`src/rtl/fir_mac_seq.sv`:
```
// Control sequencer for a time-multiplexed FIR multiply-accumulate datapath.
// Define FIR_SEQ_PEND_EN to add a one-deep pending-sample latch.
`timescale 1ns/1ps
module fir_mac_seq #(
  parameter int unsigned NTAPS   = 64,
  parameter int unsigned MAC_LAT = 3
) (
  input  logic       clk_fast,
  input  logic       rst_n,
  input  logic       sample_stb,
  input  logic       cfg_req,
  input  logic [5:0] cfg_addr,
  input  logic       ovr_clr,
  output logic       cfg_grant,
  output logic       cmem_we,
  output logic [5:0] cmem_addr,
  output logic       dmem_we,
  output logic [5:0] dmem_waddr,
  output logic [5:0] dmem_raddr,
  output logic       acc_clr,
  output logic       mac_en,
  output logic       dout_valid,
  output logic       busy,
  output logic       overrun
);

  localparam int unsigned AW = 6;
  localparam int unsigned CW = 8;
  localparam logic [AW-1:0] AMASK   = AW'(NTAPS - 1);
  localparam logic [CW-1:0] MAC_END = CW'(NTAPS - 1);
  localparam logic [CW-1:0] DRN_END = CW'(MAC_LAT - 1);

  typedef enum logic [2:0] {
    S_IDLE  = 3'd0,
    S_LOAD  = 3'd1,
    S_MAC   = 3'd2,
    S_DRAIN = 3'd3,
    S_DONE  = 3'd4
  } state_t;

  state_t        state, state_nxt;
  logic [CW-1:0] cnt, cnt_nxt;
  logic [AW-1:0] wr_ptr, wr_ptr_nxt;
  logic          pending, pending_nxt;
  logic          overrun_nxt;
  logic          lost;

  logic          cfg_grant_d, cmem_we_d, dmem_we_d, acc_clr_d, mac_en_d;
  logic          dout_valid_d, busy_d;
  logic [AW-1:0] cmem_addr_d, dmem_waddr_d, dmem_raddr_d;

  // State and output registers; outputs are precomputed from the next state
  always_ff @(posedge clk_fast or negedge rst_n) begin
    if (!rst_n) begin
      state      <= S_IDLE;
      cnt        <= '0;
      wr_ptr     <= '0;
      pending    <= 1'b0;
      overrun    <= 1'b0;
      cfg_grant  <= 1'b0;
      cmem_we    <= 1'b0;
      cmem_addr  <= '0;
      dmem_we    <= 1'b0;
      dmem_waddr <= '0;
      dmem_raddr <= '0;
      acc_clr    <= 1'b0;
      mac_en     <= 1'b0;
      dout_valid <= 1'b0;
      busy       <= 1'b0;
    end else begin
      state      <= state_nxt;
      cnt        <= cnt_nxt;
      wr_ptr     <= wr_ptr_nxt;
      pending    <= pending_nxt;
      overrun    <= overrun_nxt;
      cfg_grant  <= cfg_grant_d;
      cmem_we    <= cmem_we_d;
      cmem_addr  <= cmem_addr_d;
      dmem_we    <= dmem_we_d;
      dmem_waddr <= dmem_waddr_d;
      dmem_raddr <= dmem_raddr_d;
      acc_clr    <= acc_clr_d;
      mac_en     <= mac_en_d;
      dout_valid <= dout_valid_d;
      busy       <= busy_d;
    end
  end

  // Next-state, counters, sample bookkeeping and next output values
  always_comb begin
    state_nxt   = state;
    cnt_nxt     = cnt;
    wr_ptr_nxt  = wr_ptr;
    pending_nxt = pending;
    overrun_nxt = overrun & ~ovr_clr;
    lost        = 1'b0;

    unique case (state)
      S_IDLE: begin
        if (sample_stb || pending) begin
          state_nxt   = S_LOAD;
          pending_nxt = 1'b0;
        end
      end
      S_LOAD: begin
        state_nxt = S_MAC;
        cnt_nxt   = '0;
      end
      S_MAC: begin
        if (cnt == MAC_END) begin
          state_nxt = S_DRAIN;
          cnt_nxt   = '0;
        end else begin
          cnt_nxt = cnt + CW'(1);
        end
      end
      S_DRAIN: begin
        if (cnt == DRN_END) begin
          state_nxt = S_DONE;
          cnt_nxt   = '0;
        end else begin
          cnt_nxt = cnt + CW'(1);
        end
      end
      S_DONE: begin
        wr_ptr_nxt = (wr_ptr + AW'(1)) & AMASK;
        state_nxt  = S_IDLE;
`ifdef FIR_SEQ_PEND_EN
        if (pending) begin
          state_nxt   = S_LOAD;
          pending_nxt = 1'b0;
        end
`endif
      end
      default: state_nxt = S_IDLE;
    endcase

    // A strobe that cannot be sequenced right now
    if (sample_stb && (state != S_IDLE)) begin
`ifdef FIR_SEQ_PEND_EN
      if (!pending) begin
        if (state == S_DONE) state_nxt = S_LOAD;
        else                 pending_nxt = 1'b1;
      end else begin
        lost = 1'b1;
      end
`else
      lost = 1'b1;
`endif
    end
    if (lost) overrun_nxt = 1'b1;

    // Coefficient writes only while staying idle, at most every other cycle
    cfg_grant_d  = (state_nxt == S_IDLE) && cfg_req && !cfg_grant;
    cmem_we_d    = cfg_grant_d;
    cmem_addr_d  = '0;
    dmem_we_d    = (state_nxt == S_LOAD);
    acc_clr_d    = (state_nxt == S_LOAD);
    dmem_waddr_d = '0;
    mac_en_d     = (state_nxt == S_MAC);
    dmem_raddr_d = '0;
    dout_valid_d = (state_nxt == S_DONE);
    busy_d       = (state_nxt != S_IDLE);

    if (cfg_grant_d)             cmem_addr_d  = cfg_addr;
    else if (state_nxt == S_MAC) cmem_addr_d  = AW'(cnt_nxt) & AMASK;
    if (state_nxt == S_LOAD)     dmem_waddr_d = wr_ptr_nxt;
    if (state_nxt == S_MAC)      dmem_raddr_d = (wr_ptr_nxt - AW'(cnt_nxt)) & AMASK;
  end

endmodule

```
`config.mk`:
```
export PLATFORM = asap7
export DESIGN_NAME = fir_mac_seq
export DESIGN_NICKNAME = d
export VERILOG_FILES = /design/src/rtl/fir_mac_seq.sv
export SDC_FILE = /design/constraint.sdc
export NUM_CORES = 1
export LEC_CHECK = 0
export ABC_AREA = 1
export BUFFER_PORTS_ARGS = -buffer_cell BUFx4_ASAP7_75t_R
export CAP_MARGIN = 20
export CORE_ASPECT_RATIO = 1.75
export CORE_UTILIZATION = 35
export CORNER = BC
export DETAILED_ROUTE_END_ITERATION = 6
export GPL_TIMING_DRIVEN = 1
export PLACE_DENSITY_LB_ADDON = 0.05
export SLEW_MARGIN = 5
export SYNTH_ARGS = -nofsm -noshare
export SYNTH_HDL_FRONTEND = slang
export SYNTH_SLANG_ARGS = --single-unit
```
`constraint.sdc`:
```
# times in ps, capacitances in fF
create_clock -name clk_fast -period 290 [get_ports clk_fast]
set_input_delay 87 -clock clk_fast [delete_from_list [all_inputs] [get_ports clk_fast]]
set_output_delay 87 -clock clk_fast [all_outputs]
set_load 3 [all_outputs]
```
==> out/metrics.cfg, run 1 <==
[grt]
overflow = 0
use_m2 = 0.09123
global_route.usage.m3 = 0.1448
grt_max_degree = 41
grt_pass1_wl_um = 956
grtUsageTotal = 0.05838
grt_pass1_vias = 2005
grt_busiest_layer = M3
grtUsagem4 = 0.01451

[critical_path]
critPathCaptureType = flip-flop
cp_max_fo = 5
slowest_delay_ps = 62
crit_required_ps = 319
worst_path_max_delay_cell = DFFASRHQNx1
crit_path_frequent_cell = NOR2x1
path_class = flip-flop to flip-flop
crit_chain = NOR2x1 -> NAND2x1 -> AOI21x1 -> NOR2x1 -> NOR2x1 -> FAx1 -> INVx1 -> NOR2x2 -> OAI21x1 -> XOR2x1 -> NOR2x2
cp_data_arrival_time_ps = 294
startpoint_type = flip-flop

[power]
p_sw_frac = 0.3094
p_leak_nw = 22.51
powerDensity_mw_per_mm2 = 6863
combPwrFrac = 0.056
p_clk_frac = 0.487
power.switching_w = 0.00008759
ir_drop_mv = 3.254
internal-power_w = 0.0001955
totalPowerFinal_w = 0.0002831
power_frac_seq = 0.457

[logic_synthesis]
syn_inst = 225
synth_compound_area_frac = 0.1118
synthSimpleGateAreaFrac = 0.2481
synth_area_leader_cell = DFFASRHQNx1
synth_fa_ha_area_frac = 0.006258
ys_seq_area_frac = 0.4649
yosys-top-cells-count = 50 x INVx1, 40 x DFFASRHQNx1, 26 x NOR2x1, 17 x NAND2x1, 13 x XOR2x2
synth_comb_area_leader = simple AND/OR/NAND/NOR gates
synth_top_area_share = 0.4649
synthFlopType = DFFASRHQNx1
synth.cell_area_sq_um = 32.62
synth_most_common_cell = INVx1
yosysWarningCount = 1
ys_ff_latch = 40
yosysUniqueCellTypes = 29
synthTopCellsByArea = DFFASRHQNx1 46%, NOR2x1 7.0%, INVx1 6.7%
synthXorXnorAreaFrac = 0.07465
synthArstFlopShare = 1.000
syn_area_per_cell_sq_um = 0.1450

[layout]
fin_area_sq_um = 41.25
diodes = 0
drive_gt1_frac = 0.3049
num-nets-final = 316
area_delta_synth_final_pct = 26.47

[route]
drt_pass1_iterations = 2
avgRoutedWirePerCell_um = 1.504
route.detailed.drc = 0
wirelength_um = 600
vias_per_cell = 4.807
drt_iter0_markers = 27
antenna_left = 0
vias = 1918

[timing]
hold_viol_final = 0
period_needed_ps = 265.4
post-route-period-util = 0.9151
setup_ws_ps = 24.62
setup_tns_ps = 0
whs_ps = 49.11
timing.final.max_slew_violations = 0
skew_ps = 3.544
worst_slew_pin_slew_ps = 78.90
setup_viol = 0
max_freq_mhz = 3768
max-slew-margin-rel = 0.7534
rsz0062_at_grt = no

[clocking]
ctsResizeCount = 0
cts_made_buffers = 5
clk_pin_slew_worst_paths_ps = 20
cts_tree = done
clk_latency_ps = 43
postCtsHoldBufs = 0
cts.sinks = 40
clock_path_buffers = 2
cts-root-buf = BUFx4
h-tree-depth = 2
cts_setup_buffers = 0

[placed_design]
port_buffers = 36
dp_hpwl_um = 485.3
place_ws_ps = 29.68
postPlaceCellArea_sq_um = 40.39
place.gp.congestion = 0.5194

[die]
die_w_um = 9.297
rows = 47
die_h_um = 14.77
core_sq_um = 91.82
io_pins = 37
die_area_sq_um = 137.3
initial_core_util = 0.3552

[hold_path]
hold_class = flip-flop to flip-flop

[status]
status = complete, no violations

[run]
max_cap_violations = 0

## critical path: cells and delay by family, from the launching register on
family | cells | cell delay, ps
AO/OA/AOI/OAI | 2 | 26
XOR/XNOR | 1 | 21
adder cells (fa/ha/maj) | 1 | 21
buffers and inverters | 1 | 17
flip-flops | 1 | 62
AND/OR/NAND/NOR | 6 | 102
## metrics by stage
stage,std cells,util
floorplan,264,-
global placement,391,0.4398
detailed placement,391,0.4398
CTS,399,0.4492
global route,399,0.4492
finish,399,0.4492
## power by group through the flow
stage	Combinational [W]	Sequential, W	Clock, W
floorplan	0.00000597	0.000133	0
global placement	0.0000158	0.000133	0
detailed placement	0.0000159	0.000133	0
CTS	0.0000159	0.000129	0.000142
global route	0.0000169	0.000129	0.000147
finish	0.0000158	0.000129	0.000138
## cell type report
| cell class | instances | area [sq um] |
|---|---|---|
| Timing Repair Buffer | 37 | 3.762 |
| Clock inverter | 2 | 0.1750 |
| Tie cell | 40 | 1.750 |
| Fill cell | 507 | 50.58 |
| Multi-Input combinational cell | 125 | 14.38 |
| Inverter | 55 | 2.595 |
| Clock buffer | 6 | 0.6853 |
| Sequential cell | 40 | 15.16 |
| Tap cell | 94 | 2.741 |
## metal layers
layer / routed length [um] / share of wire / up-vias
M1: - / - / 775
M2: 181 / 0.30 / 1053
M3: 361 / 0.60 / 56
M4: 22 / 0.037 / 34
M5: 36 / 0.060 / 0
M6: 0 / 0 / 0
M7: 0 / 0 / -
## logic make-up after synthesis
kind of cell	Yosys count
compound gates	31
xor+xnor	15
fa+ha+maj	1
buf+inv	59
flops	40
other cells	1
simple gates	78
## state kept, by name, summed over array words and instances (netlist names)
name        cells
cnt             8
cmem_addr       6
dmem_raddr      6
dmem_waddr      6
wr_ptr          6
state           2
acc_clr         1
busy            1
cmem_we         1
dout_valid      1
mac_en          1
overrun         1
## placed cells by master, fill, tap and decap left out, types with 3 or more instances in the layout
| master | n |
|---|---|
| OA21x2 | 3 |
| NOR2x1 | 26 |
| XOR2x2 | 13 |
| AOI21x1 | 7 |
| NAND3x1 | 3 |
| NAND2x2 | 5 |
| OAI21x1 | 12 |
| BUFx4 | 41 |
| NAND2x1 | 17 |
| NOR2x2 | 8 |
| INVx1 | 50 |
| AND3x1 | 5 |
| AND2x2 | 8 |
| INVx4 | 3 |
| TIEHIx1 | 40 |
| DFFASRHQNx1 | 40 |
| AO22x1 | 5 |
## worst paths after layout
path / from / end / slack, ps / cells after the start
setup / recovery: state[0] / dmem_raddr[4] / 25 / 11
hold / removal: overrun / overrun / 49 / 2
setup reg to reg: state[0] / dmem_raddr[4] / 25 / 11
hold reg to reg: overrun / overrun / 49 / 2
max in group asynchronous: rst_n / wr_ptr[4] / 216 / 1
min in group asynchronous: rst_n / overrun / 52 / 1
Power figures use the tool's default switching activity.
==> inputs of run 2 (changes only) <==
--- a/config.mk
+++ b/config.mk
@@ -8,7 +8,6 @@
 export ABC_AREA = 1
 export BUFFER_PORTS_ARGS = -buffer_cell BUFx4_ASAP7_75t_R
 export CAP_MARGIN = 20
-export CORE_ASPECT_RATIO = 1.75
 export CORE_UTILIZATION = 35
 export CORNER = BC
 export DETAILED_ROUTE_END_ITERATION = 6
==> out/metrics.cfg, run 2 (same netlist as run 1, synthesis figures left out) <==
[status]
status = complete, no violations

[clocking]
cts_made_buffers = 5  ; unchanged
cts.sinks = 40  ; unchanged
clk_latency_ps = 41  ; -2 ps
clk_pin_slew_worst_paths_ps = 31  ; +11 ps
cts-root-buf = BUFx2
clock_path_buffers = 2  ; unchanged
postCtsHoldBufs = 0  ; unchanged
cts_setup_buffers = 0  ; unchanged
cts_tree = done
h-tree-depth = 2  ; unchanged
ctsResizeCount = 0  ; unchanged

[grt]
grt_pass1_wl_um = 902  ; -5.6%
grt_pass1_vias = 1904  ; -5.0%
grtUsageTotal = 0.05253  ; -0.005857
overflow = 0  ; unchanged
grt_max_degree = 41  ; unchanged

[timing]
setup_viol = 0  ; unchanged
period_needed_ps = 265.3  ; -0.08410 ps
setup_ws_ps = 24.71  ; +0.08410 ps
worst_slew_pin_slew_ps = 81.57  ; +2.668 ps
rsz0062_at_grt = no
setup_tns_ps = 0  ; unchanged
hold_viol_final = 0  ; unchanged
skew_ps = 3.671  ; +0.1272 ps
max-slew-margin-rel = 0.7451  ; -0.008339
timing.final.max_slew_violations = 0  ; unchanged
post-route-period-util = 0.9148  ; about the same
max_freq_mhz = 3769  ; about the same

[route]
route.detailed.drc = 0  ; unchanged
vias = 1943  ; +1.3%
avgRoutedWirePerCell_um = 1.461  ; -2.8%
vias_per_cell = 5.181  ; +7.8%
drt_iter0_markers = 35  ; +30%
drt_pass1_iterations = 2  ; unchanged
antenna_left = 0  ; unchanged
wirelength_um = 548  ; -8.7%

[placed_design]
place.gp.congestion = 0.5423  ; +4.4%
port_buffers = 36  ; unchanged
dp_hpwl_um = 421.9  ; -13%
place_ws_ps = 29.29  ; -0.3958 ps
postPlaceCellArea_sq_um = 39.69  ; -1.7%
placed_cells = 367  ; -6.1%

[layout]
largest_reg_flops = 8  ; unchanged
diodes = 0  ; unchanged
regMostFlops = cnt
num-nets-final = 316  ; unchanged
area_delta_synth_final_pct = 24.01
layout_commonest_cell = INVx1
fin_area_sq_um = 40.44  ; -1.9%
final_cell_mix = 50 x INVx1, 40 x DFFASRHQNx1, 40 x TIEHIx1
fin_cells = 375  ; -6.0%
drive_gt1_frac = 0.3049  ; unchanged
nFillCells = 500  ; -1.4%

[die]
io_pins = 37  ; unchanged
core_sq_um = 90.83  ; -1.1%
die_area_sq_um = 135.8  ; -1.1%
rows = 35  ; -26%
initial_core_util = 0.3591  ; +0.003879
die_w_um = 11.65  ; +25%
die_h_um = 11.65  ; -21%

[critical_path]
startpoint_type = flip-flop
ff2ff_path_depth = 11  ; unchanged
path_class = flip-flop to flip-flop
cp_max_fo = 5  ; unchanged
crit_required_ps = 318  ; about the same
cp_data_arrival_time_ps = 293  ; about the same
critPathCaptureType = flip-flop

[run]
max_cap_violations = 0  ; unchanged

[power]
ir_drop_mv = 2.273  ; -30%
totalPowerFinal_w = 0.0002724  ; -3.8%
powerDensity_mw_per_mm2 = 6735  ; -1.9%
p_leak_nw = 22.41  ; -0.46%

[hold_path]
hold_class = flip-flop to flip-flop
min_path_cells = 2  ; unchanged

## run 2: changes by cell type in the layout (fill, tap and decap cells not counted)
cell,previous run,this run
BUFx8,1,0
BUFx12,0,1
BUFx4,41,36
BUFx2,0,5
INVx4,3,2
INVx3,2,3
## run 2: report_power, final
part	total (W)	internal, W	switching [W]	leakage [nW]
Sequential	0.000129	0.000129	0.000000102	4.29
Clock	0.000128	0.0000512	0.0000764	0.560
Combinational	0.0000157	0.00000506	0.0000106	17.6
Total	0.000272	0.000185	0.0000871	22.4
## run 2: worst max-delay path, stage by stage, from the launching register on
cell and delay (ps):
DFFASRHQNx1 64, NOR2x1 20, NAND2x1 15, AOI21x1 16, NOR2x1 22, NOR2x1 27, FAx1 21, INVx1 17
NOR2x2 11, OAI21x1 10, XOR2x1 21, NOR2x2 7
## run 2: path summary, 6_finish.rpt
kind,endpoint,start,slack (ps)
max,dmem_raddr[4],state[0],25
min,overrun,overrun,49
max reg2reg,dmem_raddr[4],state[0],25
min reg2reg,overrun,overrun,49
max in group asynchronous,busy,rst_n,213
min in group asynchronous,wr_ptr[5],rst_n,53
## run 2: cell type report
cell class	instances	area, sq um	share of cell area
tie cells	40	1.750	0.04326
multi-input cells	125	14.38	0.3554
repair buffers	37	3.762	0.09301
inverters	55	2.595	0.06417
clock buffers	6	0.5978	0.01478
clock inverters	2	0.1604	0.003965
flip-flops and latches	40	15.16	0.3749
well taps	70	2.041	0.05047
## run 2: per-stage QoR
step                      utilization  hold slack (ps)
final                          0.4453            48.63
after global routing           0.4453            50.35
after CTS                      0.4453            48.79
after detailed placement       0.4369            48.03
after global placement         0.4369            47.73
after floorplan                     -            49.60
## run 2: per-layer routing
metal  routed length (um)  track usage  up-vias
M4                     36      0.02099       17
M1                      -            -      774
M5                     16      0.01622        0
M3                    255       0.1008       60
M6                      0            0        0
M2                    240       0.1198     1092
M7                      0            0        -
